## src/rtl/quad_encoder_counter.sv

```systemverilog
// Quadrature encoder front end: pin synchronizer, per-channel glitch filter, 4x decoder,
// signed position counter and windowed, saturated velocity sample.
//
// state     | meaning
// ST_SETTLE | filter tracks synchronized pins directly, decoder idle
// ST_RUN    | filtered levels decoded into position steps
module quad_encoder_counter #(
    parameter int CNT_WIDTH     = 32,
    parameter int VEL_WIDTH     = 16,
    parameter int SAMPLE_CYCLES = 100000,
    parameter int FILTER_LEN    = 4
) (
    input  logic                        clk,
    input  logic                        rstn,
    input  logic                        enc_a,
    input  logic                        enc_b,
    input  logic                        clear,
    output logic signed [CNT_WIDTH-1:0] pos,
    output logic signed [VEL_WIDTH-1:0] vel,
    output logic                        vel_valid,
    output logic                        dir,
    output logic                        err
);

    localparam int FW = (FILTER_LEN > 1) ? $clog2(FILTER_LEN) : 1;
    localparam int TW = $clog2(SAMPLE_CYCLES);
    localparam int SW = $clog2(FILTER_LEN + 2);

    localparam logic [FW-1:0] FILT_LAST   = FW'(FILTER_LEN - 1);
    localparam logic [TW-1:0] TIMER_LOAD  = TW'(SAMPLE_CYCLES - 1);
    localparam logic [SW-1:0] SETTLE_LOAD = SW'(FILTER_LEN + 1);

    localparam logic signed [CNT_WIDTH-1:0] VEL_MAX_X =
        CNT_WIDTH'((64'sd1 <<< (VEL_WIDTH - 1)) - 64'sd1);
    localparam logic signed [CNT_WIDTH-1:0] VEL_MIN_X = ~VEL_MAX_X;

    typedef enum logic {ST_SETTLE, ST_RUN} state_t;

    state_t          state, state_nxt;
    logic [SW-1:0]   settle_cnt;
    logic            settling;

    // bit 1 = channel A, bit 0 = channel B
    logic [1:0]      sync1, sync2, filt, prev;
    logic [FW-1:0]   fcnt [2];
    logic [1:0]      phase_delta;
    logic            step_fwd, step_rev, step_bad;

    logic [TW-1:0]                timer;
    logic                         terminal;
    logic signed [CNT_WIDTH-1:0]  snap;
    logic signed [CNT_WIDTH-1:0]  delta;
    logic signed [VEL_WIDTH-1:0]  vel_sat;

    always_ff @(posedge clk or negedge rstn) begin
        if (!rstn) begin
            state      <= ST_SETTLE;
            settle_cnt <= SETTLE_LOAD;
        end else begin
            state <= state_nxt;
            if (state == ST_SETTLE && settle_cnt != '0)
                settle_cnt <= settle_cnt - SW'(1);
        end
    end

    always_comb begin
        state_nxt = state;
        settling  = 1'b0;
        case (state)
            ST_SETTLE: begin
                settling = 1'b1;
                if (settle_cnt == '0)
                    state_nxt = ST_RUN;
            end
            ST_RUN:    state_nxt = ST_RUN;
            default:   state_nxt = ST_SETTLE;
        endcase
    end

    always_ff @(posedge clk or negedge rstn) begin
        if (!rstn) begin
            sync1   <= '0;
            sync2   <= '0;
            filt    <= '0;
            fcnt[0] <= '0;
            fcnt[1] <= '0;
        end else begin
            sync1 <= {enc_a, enc_b};
            sync2 <= sync1;
            for (int i = 0; i < 2; i++) begin
                if (settling) begin
                    filt[i] <= sync2[i];
                    fcnt[i] <= '0;
                end else if (sync2[i] == filt[i]) begin
                    fcnt[i] <= '0;
                end else if (fcnt[i] == FILT_LAST) begin
                    filt[i] <= sync2[i];
                    fcnt[i] <= '0;
                end else begin
                    fcnt[i] <= fcnt[i] + FW'(1);
                end
            end
        end
    end

    // Gray position along the forward sequence 00 -> 10 -> 11 -> 01
    function automatic logic [1:0] enc_phase(input logic [1:0] ab);
        case (ab)
            2'b00:   return 2'd0;
            2'b10:   return 2'd1;
            2'b11:   return 2'd2;
            default: return 2'd3;
        endcase
    endfunction

    assign phase_delta = enc_phase(filt) - enc_phase(prev);

    always_ff @(posedge clk or negedge rstn) begin
        if (!rstn) begin
            prev     <= '0;
            step_fwd <= 1'b0;
            step_rev <= 1'b0;
            step_bad <= 1'b0;
        end else begin
            prev     <= settling ? sync2 : filt;
            step_fwd <= !settling && (phase_delta == 2'd1);
            step_rev <= !settling && (phase_delta == 2'd3);
            step_bad <= !settling && (phase_delta == 2'd2);
        end
    end

    // clear has priority over a step landing in the same cycle
    always_ff @(posedge clk or negedge rstn) begin
        if (!rstn) begin
            pos <= '0;
            dir <= 1'b0;
            err <= 1'b0;
        end else begin
            err <= step_bad;
            if (clear) begin
                pos <= '0;
            end else if (step_fwd) begin
                pos <= pos + CNT_WIDTH'(1);
                dir <= 1'b1;
            end else if (step_rev) begin
                pos <= pos - CNT_WIDTH'(1);
                dir <= 1'b0;
            end
        end
    end

    assign terminal = (timer == '0);
    assign delta    = pos - snap;

    always_comb begin
        vel_sat = delta[VEL_WIDTH-1:0];
        if (delta > VEL_MAX_X)
            vel_sat = VEL_MAX_X[VEL_WIDTH-1:0];
        else if (delta < VEL_MIN_X)
            vel_sat = VEL_MIN_X[VEL_WIDTH-1:0];
    end

    always_ff @(posedge clk or negedge rstn) begin
        if (!rstn) begin
            timer     <= TIMER_LOAD;
            snap      <= '0;
            vel       <= '0;
            vel_valid <= 1'b0;
        end else begin
            timer     <= terminal ? TIMER_LOAD : timer - TW'(1);
            vel_valid <= terminal;
            if (terminal)
                vel <= vel_sat;
            if (clear)
                snap <= '0;
            else if (terminal)
                snap <= pos;
        end
    end

endmodule

```

## config.mk

```make
export PLATFORM = ihp-sg13g2
export DESIGN_NAME = quad_encoder_counter
export DESIGN_NICKNAME = d
export VERILOG_FILES = /design/src/rtl/quad_encoder_counter.sv
export SDC_FILE = /design/constraint.sdc
export NUM_CORES = 1
export LEC_CHECK = 0
export ABC_AREA = 1
export BUFFER_PORTS_ARGS = -buffer_cell sg13g2_buf_2
export CORE_MARGIN = 20
export CORE_UTILIZATION = 45
export DETAILED_ROUTE_END_ITERATION = 8
export SKIP_LAST_GASP = 1
export SLEW_MARGIN = 0
export SYNTH_ARGS = -nofsm -noshare
export SYNTH_HDL_FRONTEND = slang
export SYNTH_SLANG_ARGS = --single-unit
```

## constraint.sdc

```tcl
create_clock -name clk -period 6.2 [get_ports clk]
set_input_delay 0.31 -clock clk [delete_from_list [all_inputs] [get_ports clk]]
set_output_delay 0.31 -clock clk [all_outputs]
set_load 0.01 [all_outputs]
```

* Word-level counts from Yosys, hierarchy flattened
Index checks and enable logic that the tools add are counted.
** Operators by class
- Add/sub/neg operators :: 8
- Order comparisons :: 2
- Equal/unequal tests :: 15
- Muxes and demuxes :: 27
- Bitwise operators :: 2
- Reduce and logical (&&, ||, !) cells :: 15
** Operators with widths (number)
- $mux 32 :: 5
- $add 32x2->32 const B :: 1
- $gt 32x16->1 const B :: 1
- $lt 32x16->1 const B :: 1
- $mux 16 :: 2
- $sub 32x2->32 const B :: 1
- $sub 32x32->32 :: 1
- $logic_not 17->1 :: 1
- $mux 17 :: 1
- $sub 17x1->17 const B :: 1
- $eq 2x2->1 const B :: 8
- $mux 2 :: 7
- $pmux 2 s3 :: 2
- $mux 1 :: 9
- $reduce_and 2->1 :: 3
- $reduce_bool 3->1 :: 2
- $add 2x1->2 const B :: 2
- $logic_and 1x1->1 :: 4
- $logic_not 2->1 :: 2
- $ne 2x1->1 const B :: 2
- $ne 2x2->1 const B :: 2
- $reduce_bool 2->1 :: 2
- $logic_not 3->1 :: 1
- $sub 3x1->3 const B :: 1
- other kinds (5) :: 7
** Word-level totals
- Register bits :: 119
- Bits of input ports :: 5
- Output and inout bits :: 51
- Logic and storage cells :: 88

* Longest topological paths before layout
Gate-level depths: netlist of the first run.
- Depth after elaboration :: 5
- Gate-level depth with buffers :: 39
- Mapped depth without buffers :: 38

* Least setup slack after synthesis of the first run
Ideal clock, no wire load.
- Path kind :: register -> register
- Start point :: register pos[0]
- End point :: register vel[12]
- Library setup time :: 0.121 ns
- Arrival time :: 2.693 ns
- Data required time :: 6.079 ns
- Setup slack :: 3.386 ns
- Cell stages (with the launch flop) :: 38
- Buffers on the path :: 1
- Period minus slack after synthesis :: 2.814 ns
- Path through :: dfrbpq_1 -> inv_4 -> nand2_2 -> a21oi_2 -> nand2_2 -> nand3_1 -> nand2_2 -> nand3_1 -> nand2_2 -> nand3_1 -> nand2_2 -> nand3_1 -> nand2_2 -> nand3_1 -> nand2_2 -> nand3_1 -> nand2_2 -> nand3_1 -> (+2 left out) -> nand2_2 -> nand3_1 -> nand2_2 -> nand3_1 -> nand2_1 -> nand3_1 -> nand2_2 -> nand2_1 -> xor2_1 -> nand2_1 -> nor2_1 -> nand2_1 -> nor2_1 -> nand3_1 -> nand2_2 -> buf_8 -> nand2_2 -> a21oi_2
** On the way
- Longest elaborated chain between the ends :: 4
- Elaborated cells between the ends (all ways) :: 5
- Those cells by class :: add/sub: 1; order compare: 2; mux: 2
** RTL lines
- start: declaration :: line 18 : output logic signed [CNT_WIDTH-1:0] pos,
- start signal: assignment :: line 143 : pos <= pos + CNT_WIDTH'(1);
- start signal: assignment :: line 146 : pos <= pos - CNT_WIDTH'(1);
- $sub 32x32->32 * :: line 153 : assign delta = pos - snap;
- $lt 32x16->1 :: line 159 : else if (delta < VEL_MIN_X)
- $mux 16 :: line 159
- $mux 16 * :: line 157 : if (delta > VEL_MAX_X)
- end signal: assignment :: line 173 : vel <= vel_sat;
- end: declaration :: line 19 : output logic signed [VEL_WIDTH-1:0] vel,
Mark *: on every way between the ends. The rest lies on a longest branch, timed or not.
A chain may end at the register's enable or synchronous reset.

==> flow_metrics.tcl, run 1 <==
set metrics [dict create \
    yosys_warnings 1 \
    chipHeight_um 212.2 \
    hold_violations 0 \
    route.detailed.drc 0 \
    layout_common_cells "132 x nand2_1, 119 x dfrbpq_1, 115 x inv_1, 112 x o21ai_1, 85 x nor2_1" \
    portBuffers 55 \
    worst_slew_pin_slew_ps 337.9 \
    ys.flop_type "dfrbpq_1" \
    report.final.setup_viol 0 \
    io_pins 56 \
    cp.arrival_ps 3760 \
    dieArea_um2 45010 \
    htreeDepth 5 \
    synth_cell_type_count 28 \
    clk_latency_ps 370 \
    maxCapViolations 0 \
    power_mw 3.522 \
    overflow 0 \
    area_delta_synth_final_pct 15.65 \
    grt_pass1_wl_um 39010 \
    r2r_cells 33 \
    hp-class "in2async" \
    syn_area_per_cell_um2 13.94 \
    die_w_um 212.2 \
    fin_skew_ps 5.955 \
    netlist_instances 957 \
    numCtsBuffers 49 \
    start_kind "register" \
    hpwl_um 18050 \
    place.gp.congestion 0.4809 \
    core_area_um2 28580 \
    track_usage 0.07248 \
    synthesis.nets 962 \
    post_cts.repair.setup_buffers 0 \
    path_max_fanout 8 \
    drt_iter0_drc 272 \
    netlist_area_um2 13340 \
    clk_pin_slew_ps 20 \
    rsz0062_at_grt "no" \
    cts_root_buffer "buf_8" \
    path_class "reg2reg" \
    cp.required_ps 6450 \
    cts_tree "done" \
    antenna_found_initial 0 \
    max_slew_margin 0.8652 \
    post-route-period-util 0.5654 \
    grt_start_max_net_pins 17 \
    vias 6249 \
    cp_common_cell "nand2_2" \
    slew_violations 0 \
    violations "fanout limit" \
    end_kind "register" \
    ant_nets 0 \
    p_per_area_nw_per_um2 228.4 \
    n_antenna_cell 0 \
    tns_ps 0 \
    drive_above_1_share 0.1699 \
    leakagePower_nw 918.4 \
    rows 44 \
    ys_seq_area_frac 0.4372 \
    drv_fanout 1 \
    grt_pass1_vias 6505 \
    synth-seq-cells 119 \
    wl_per_cell_um 21.95 \
    via_per_inst 5.770 \
    cts.sinks 119 \
    cpPeakStageDelay_ps 220 \
    status "finished with violations" \
    cpMaxStageDelayCell "buf_1" \
    fmax_ghz 0.2852 \
    taps 0 \
    finalNetCount 1081 \
    drt-total-wl_um 23770 \
    initial_core_util 0.4666 \
    dr.pass1.iters 4 \
    finalCriticalPeriod_ps 3506 \
    max-vdd-ir-drop_mv 5.481 \
    clockBufferDepth 3 \
    final_common_cell "nand2_1" \
]
-- metal layers --
layer   wire (µm)  global-route usage  part of all wire
Metal2      13030              0.1785              0.55
Metal3      10440              0.1180              0.44
Metal4        295                   0             0.012
Metal5          0                   0                 0
-- timing repair --
| item | CTS | global route |
|---|---|---|
| hold buffers | 0 | 2 |
| resized for setup | 0 | 0 |
| hold endpoints to repair | 0 | 2 |
-- critical path, delay by kind of cell (launching register included) --
family | cells | cell delay, ps
and+or+nand+nor | 19 | 1450
AOI/OAI and AO/OA | 11 | 1240
buffers and inverters | 3 | 510
DFF | 1 | 180
-- cell usage after synthesis, types with 2 or more instances --
cell type    n  area (µm²)
nor2_2       8       87.09
and2_1       2       18.14
inv_2        3       21.77
buf_2        7       63.50
xnor2_1     61       885.4
nor2b_1     25       226.8
inv_1      106       577.0
inv_4        2       21.77
nand3_1     49       444.5
nand2_2     50       544.3
nand2b_1    18       163.3
nand2_1    132       958.0
a21o_1       4       50.80
nor2_1      85       616.9
buf_8        4       94.35
buf_1       35       254.0
xor2_1      16       232.2
a21oi_2     15       217.7
o21ai_1    112        1016
nand3b_1     5       63.50
dfrbpq_1   119        5830
nor2b_2      2       25.40
nor3_1      12       108.9
a22oi_1     18       195.3
a21oi_1     64       580.6
-- stage by stage --
stage          hold WS (ps)  worst slack [ps]    util  cell area, µm²  instances
2_1_floorplan         183.6              3386       -           13340        957
4_1_cts               3.533              2696  0.5385           15390       1081
6_report              155.5              2694  0.5396           15420       1083
5_1_grt               124.4              2203  0.5396           15420       1083
3_5_place_dp          185.5              2735  0.4841           13840       1023
3_3_place_gp          183.7              2786  0.4841           13840       1023
-- power by group --
part           total (mW)  internal, mW  switching [mW]
sequential           1.26          1.19          0.0736
combinational        1.19         0.449           0.740
clock                1.07         0.767           0.302
-- cell families after synthesis --
group           after synthesis  share of synthesized area
compound gates              213                     0.1545
xor+xnor                     77                    0.08381
buf+inv                     157                    0.07742
flops                       119                     0.4372
simple gates                391                     0.2471
-- path summary, 6_finish.rpt --
kind | endpoint | from | slack [ps]
setup / recovery | pos[31]$_DFFE_PN0P_ | step_fwd$_DFF_PN0_ | 2690
max in group asynchronous | snap[18]$_DFFE_PN0P_ | rstn | 4990
hold / removal | timer[3]$_DFF_PN1_ | rstn | 160
hold reg to reg | sync2[1]$_DFF_PN0_ | sync1[1]$_DFF_PN0_ | 190
min in group clk | dir$_DFFE_PN0P_ | clear | 160
setup reg to reg | pos[31]$_DFFE_PN0P_ | step_fwd$_DFF_PN0_ | 2690
-- registers in the layout, indices dropped and copies added (netlist names), 2 cells and up --
| register | cells |
|---|---|
| prev | 2 |
| timer | 17 |
| pos | 32 |
| snap | 32 |
| settle_cnt | 3 |
| filt | 2 |
| fcnt | 4 |
| vel | 16 |
| sync2 | 2 |
| sync1 | 2 |
-- final cells by class --
class | count | area, µm²
Timing Repair Buffer | 114 | 945.3
Inverter | 111 | 620.5
Multi-Input combinational cell | 681 | 6474
Sequential cell | 119 | 5830
Clock buffer | 49 | 1504
Clock inverter | 9 | 48.99
Fill cell | 1621 | 13160
No activity file was read; power rests on OpenSTA's default activity.
==> inputs of run 2 (changes only) <==
- PLACE_DENSITY: unset -> 0.66
- clock period: 6.2 -> 2.8 ns (I/O delays scaled with it)
==> flow_metrics.tcl, run 2 (synthesized netlist as in run 1, its figures left out) <==
set metrics [dict create \
    route.detailed.drc 0 \
    taps 0 \
    dr.pass1.iters 4 \
    n_fill_cell 1478 \
    grt_start_max_net_pins 17 \
    p_int_mw 5.986 \
    rows 44 \
    leakagePower_nw 795.0 \
    switchingPower_mw 2.938 \
    max_slew_margin 0.8826 \
    end_kind "register" \
    p_per_area_nw_per_um2 499.7 \
    clk_latency_ps 370 \
    top_layer_used "Metal4" \
    clockBufferDepth 3 \
    layout_common_cells "340 x buf_1, 126 x nand2_1, 115 x dfrbpq_1, 113 x inv_1, 112 x o21ai_1" \
    hp-class "reg2reg" \
    worstHoldStart "step_bad$_DFF_PN0_" \
    hold_path_depth 0 \
    drt-total-wl_um 30920 \
    wl_metal2_um 16740 \
    fin_skew_ps 14.56 \
    slew_violations 0 \
    finalWorstSetupSlack_ps -672.1 \
    area_delta_synth_final_pct 33.93 \
    wl_per_cell_um 22.36 \
    antenna_found_initial 0 \
    post-route-period-util 1.240 \
    io_pins 56 \
    clk_pin_slew_ps 20 \
    core_area_um2 28580 \
    finalInstanceArea_um2 17860 \
    report.final.setup_viol 21 \
    drt_iter0_drc 545 \
    r2r-start "pos[2]$_DFFE_PN0P_" \
    p_comb_frac 0.417 \
    place.gp.congestion 0.4771 \
    hpwl_um 19380 \
    finalNetCount 1379 \
    cp.required_ps 3050 \
    htreeDepth 5 \
    regToRegSetupSlack_ps -670 \
    cts_root_buffer "buf_8" \
    clkPwrFrac 0.270 \
    final_common_cell "buf_1" \
    numCtsBuffers 49 \
    drv_fanout 1 \
    portBuffers 55 \
    wl_metal3_um 12210 \
    grt_pass1_wl_um 49340 \
    die_w_um 212.2 \
    initial_core_util 0.4666 \
    path_class "reg2reg" \
    cp_common_cell "nand2_2" \
    cts_tree "done" \
    ant_nets 0 \
    vias 7754 \
    worst_slew_pin_slew_ps 294.4 \
    rsz0062_at_grt "yes" \
    maxCapViolations 0 \
    cpPeakStageDelay_ps 210 \
    via_per_inst 5.607 \
    r2r_cells 39 \
    overflow 0 \
    dpl_cell_area_um2 14800 \
    n_antenna_cell 0 \
    grt_pass1_vias 7743 \
    min_to "err$_DFF_PN0_" \
    hold_violations 0 \
    cts.sinks 119 \
    r2r-end "vel[3]$_DFFE_PN0P_" \
    finalCriticalPeriod_ps 3472 \
    path_max_fanout 7 \
    cpMaxStageDelayCell "dfrbpq_2" \
    fmax_ghz 0.2880 \
    dieArea_um2 45010 \
    chipHeight_um 212.2 \
    tns_ps -10610 \
    track_usage 0.09408 \
    max-vdd-ir-drop_mv 10.71 \
    drive_above_1_share 0.1634 \
    cp.arrival_ps 3720 \
    swShare 0.3292 \
    dr_wl_metal4_um 1966 \
    violations "fanout limit, setup timing" \
    reg.largest.list "pos (32), snap (32), timer (17)" \
    seqPwrFrac 0.313 \
    start_kind "register" \
    status "finished with violations" \
]
## run 2: changes by cell type in the layout (fill, tap and decap cells not counted), sizes merged
cell         before  now
buf             161  459
dlygate4sd3       2    4
## run 2: critical path: cells and delay by family, from the launching register on
family                 cells  cell delay (ps)
DFF                        1              210
AOI/OAI and AO/OA          1               70
buffers and inverters      7              540
and+or+nand+nor           31             2510
## run 2: worst max path at each step
stage | start | endpoint | slack [ps] | cells past startpoint
6_report | pos[2]$_DFFE_PN0P_ | vel[3]$_DFFE_PN0P_ | -670 | 39
5_1_grt | pos[2]$_DFFE_PN0P_ | vel[12]$_DFFE_PN0P_ | -1000 | 39
4_1_cts | pos[0]$_DFFE_PN0P_ | vel[0]$_DFFE_PN0P_ | -280 | 38
3_5_place_dp | pos[2]$_DFFE_PN0P_ | vel[11]$_DFFE_PN0P_ | -350 | 38
3_3_place_gp | pos[2]$_DFFE_PN0P_ | vel[4]$_DFFE_PN0P_ | -280 | 38
2_1_floorplan | timer[0]$_DFF_PN1_ | vel[10]$_DFFE_PN0P_ | 10 | 38
## run 2: power groups by stage
stage	logic [mW]	registers, mW	clock network (mW)
after global placement	2.88	2.80	0
after CTS	3.46	2.79	2.41
final	3.72	2.80	2.41
after global routing	4.14	2.82	2.52
after floorplan	2.09	2.77	0
after detailed placement	2.94	2.81	0
## run 2: layout make-up
type / instances / area, µm² / area share
clock buffer: 51 / 1519 / 0.08503
clock inverter: 9 / 48.99 / 0.002743
inverter: 111 / 627.8 / 0.03515
multi-input combinational: 681 / 6561 / 0.3673
sequential: 119 / 5837 / 0.3268
timing repair buffer: 412 / 3268 / 0.1830
## run 2: repair_timing
action | 4_1_cts | 5_1_grt
endpoints found under the setup margin | 22 | 32
hold endpoints to repair | 8 | 0
setup buffers | 178 | 18
resized for setup | 8 | 25
hold buffers | 4 | 0
pin swaps | 7 | 20
## run 2: per-layer routing
layer   GRT usage  vias up
Metal1          -     4015
Metal2     0.2452     3473
Metal3     0.1325      266
Metal4    0.01313        0
Metal5          0        -
## run 2: per-stage QoR
stage                     setup WS [ps]  hold slack, ps  utilization  cells  power, mW
after detailed placement         -349.1           185.0       0.5178   1140      5.742
after CTS                        -278.7           165.4       0.6207   1380      8.667
after floorplan                   11.22           172.2            -    957      4.862
after global placement           -275.2           185.6       0.5178   1140      5.681
final                            -672.1           190.0       0.6249   1383      8.925
after global routing              -1004           197.9       0.6249   1383      9.478
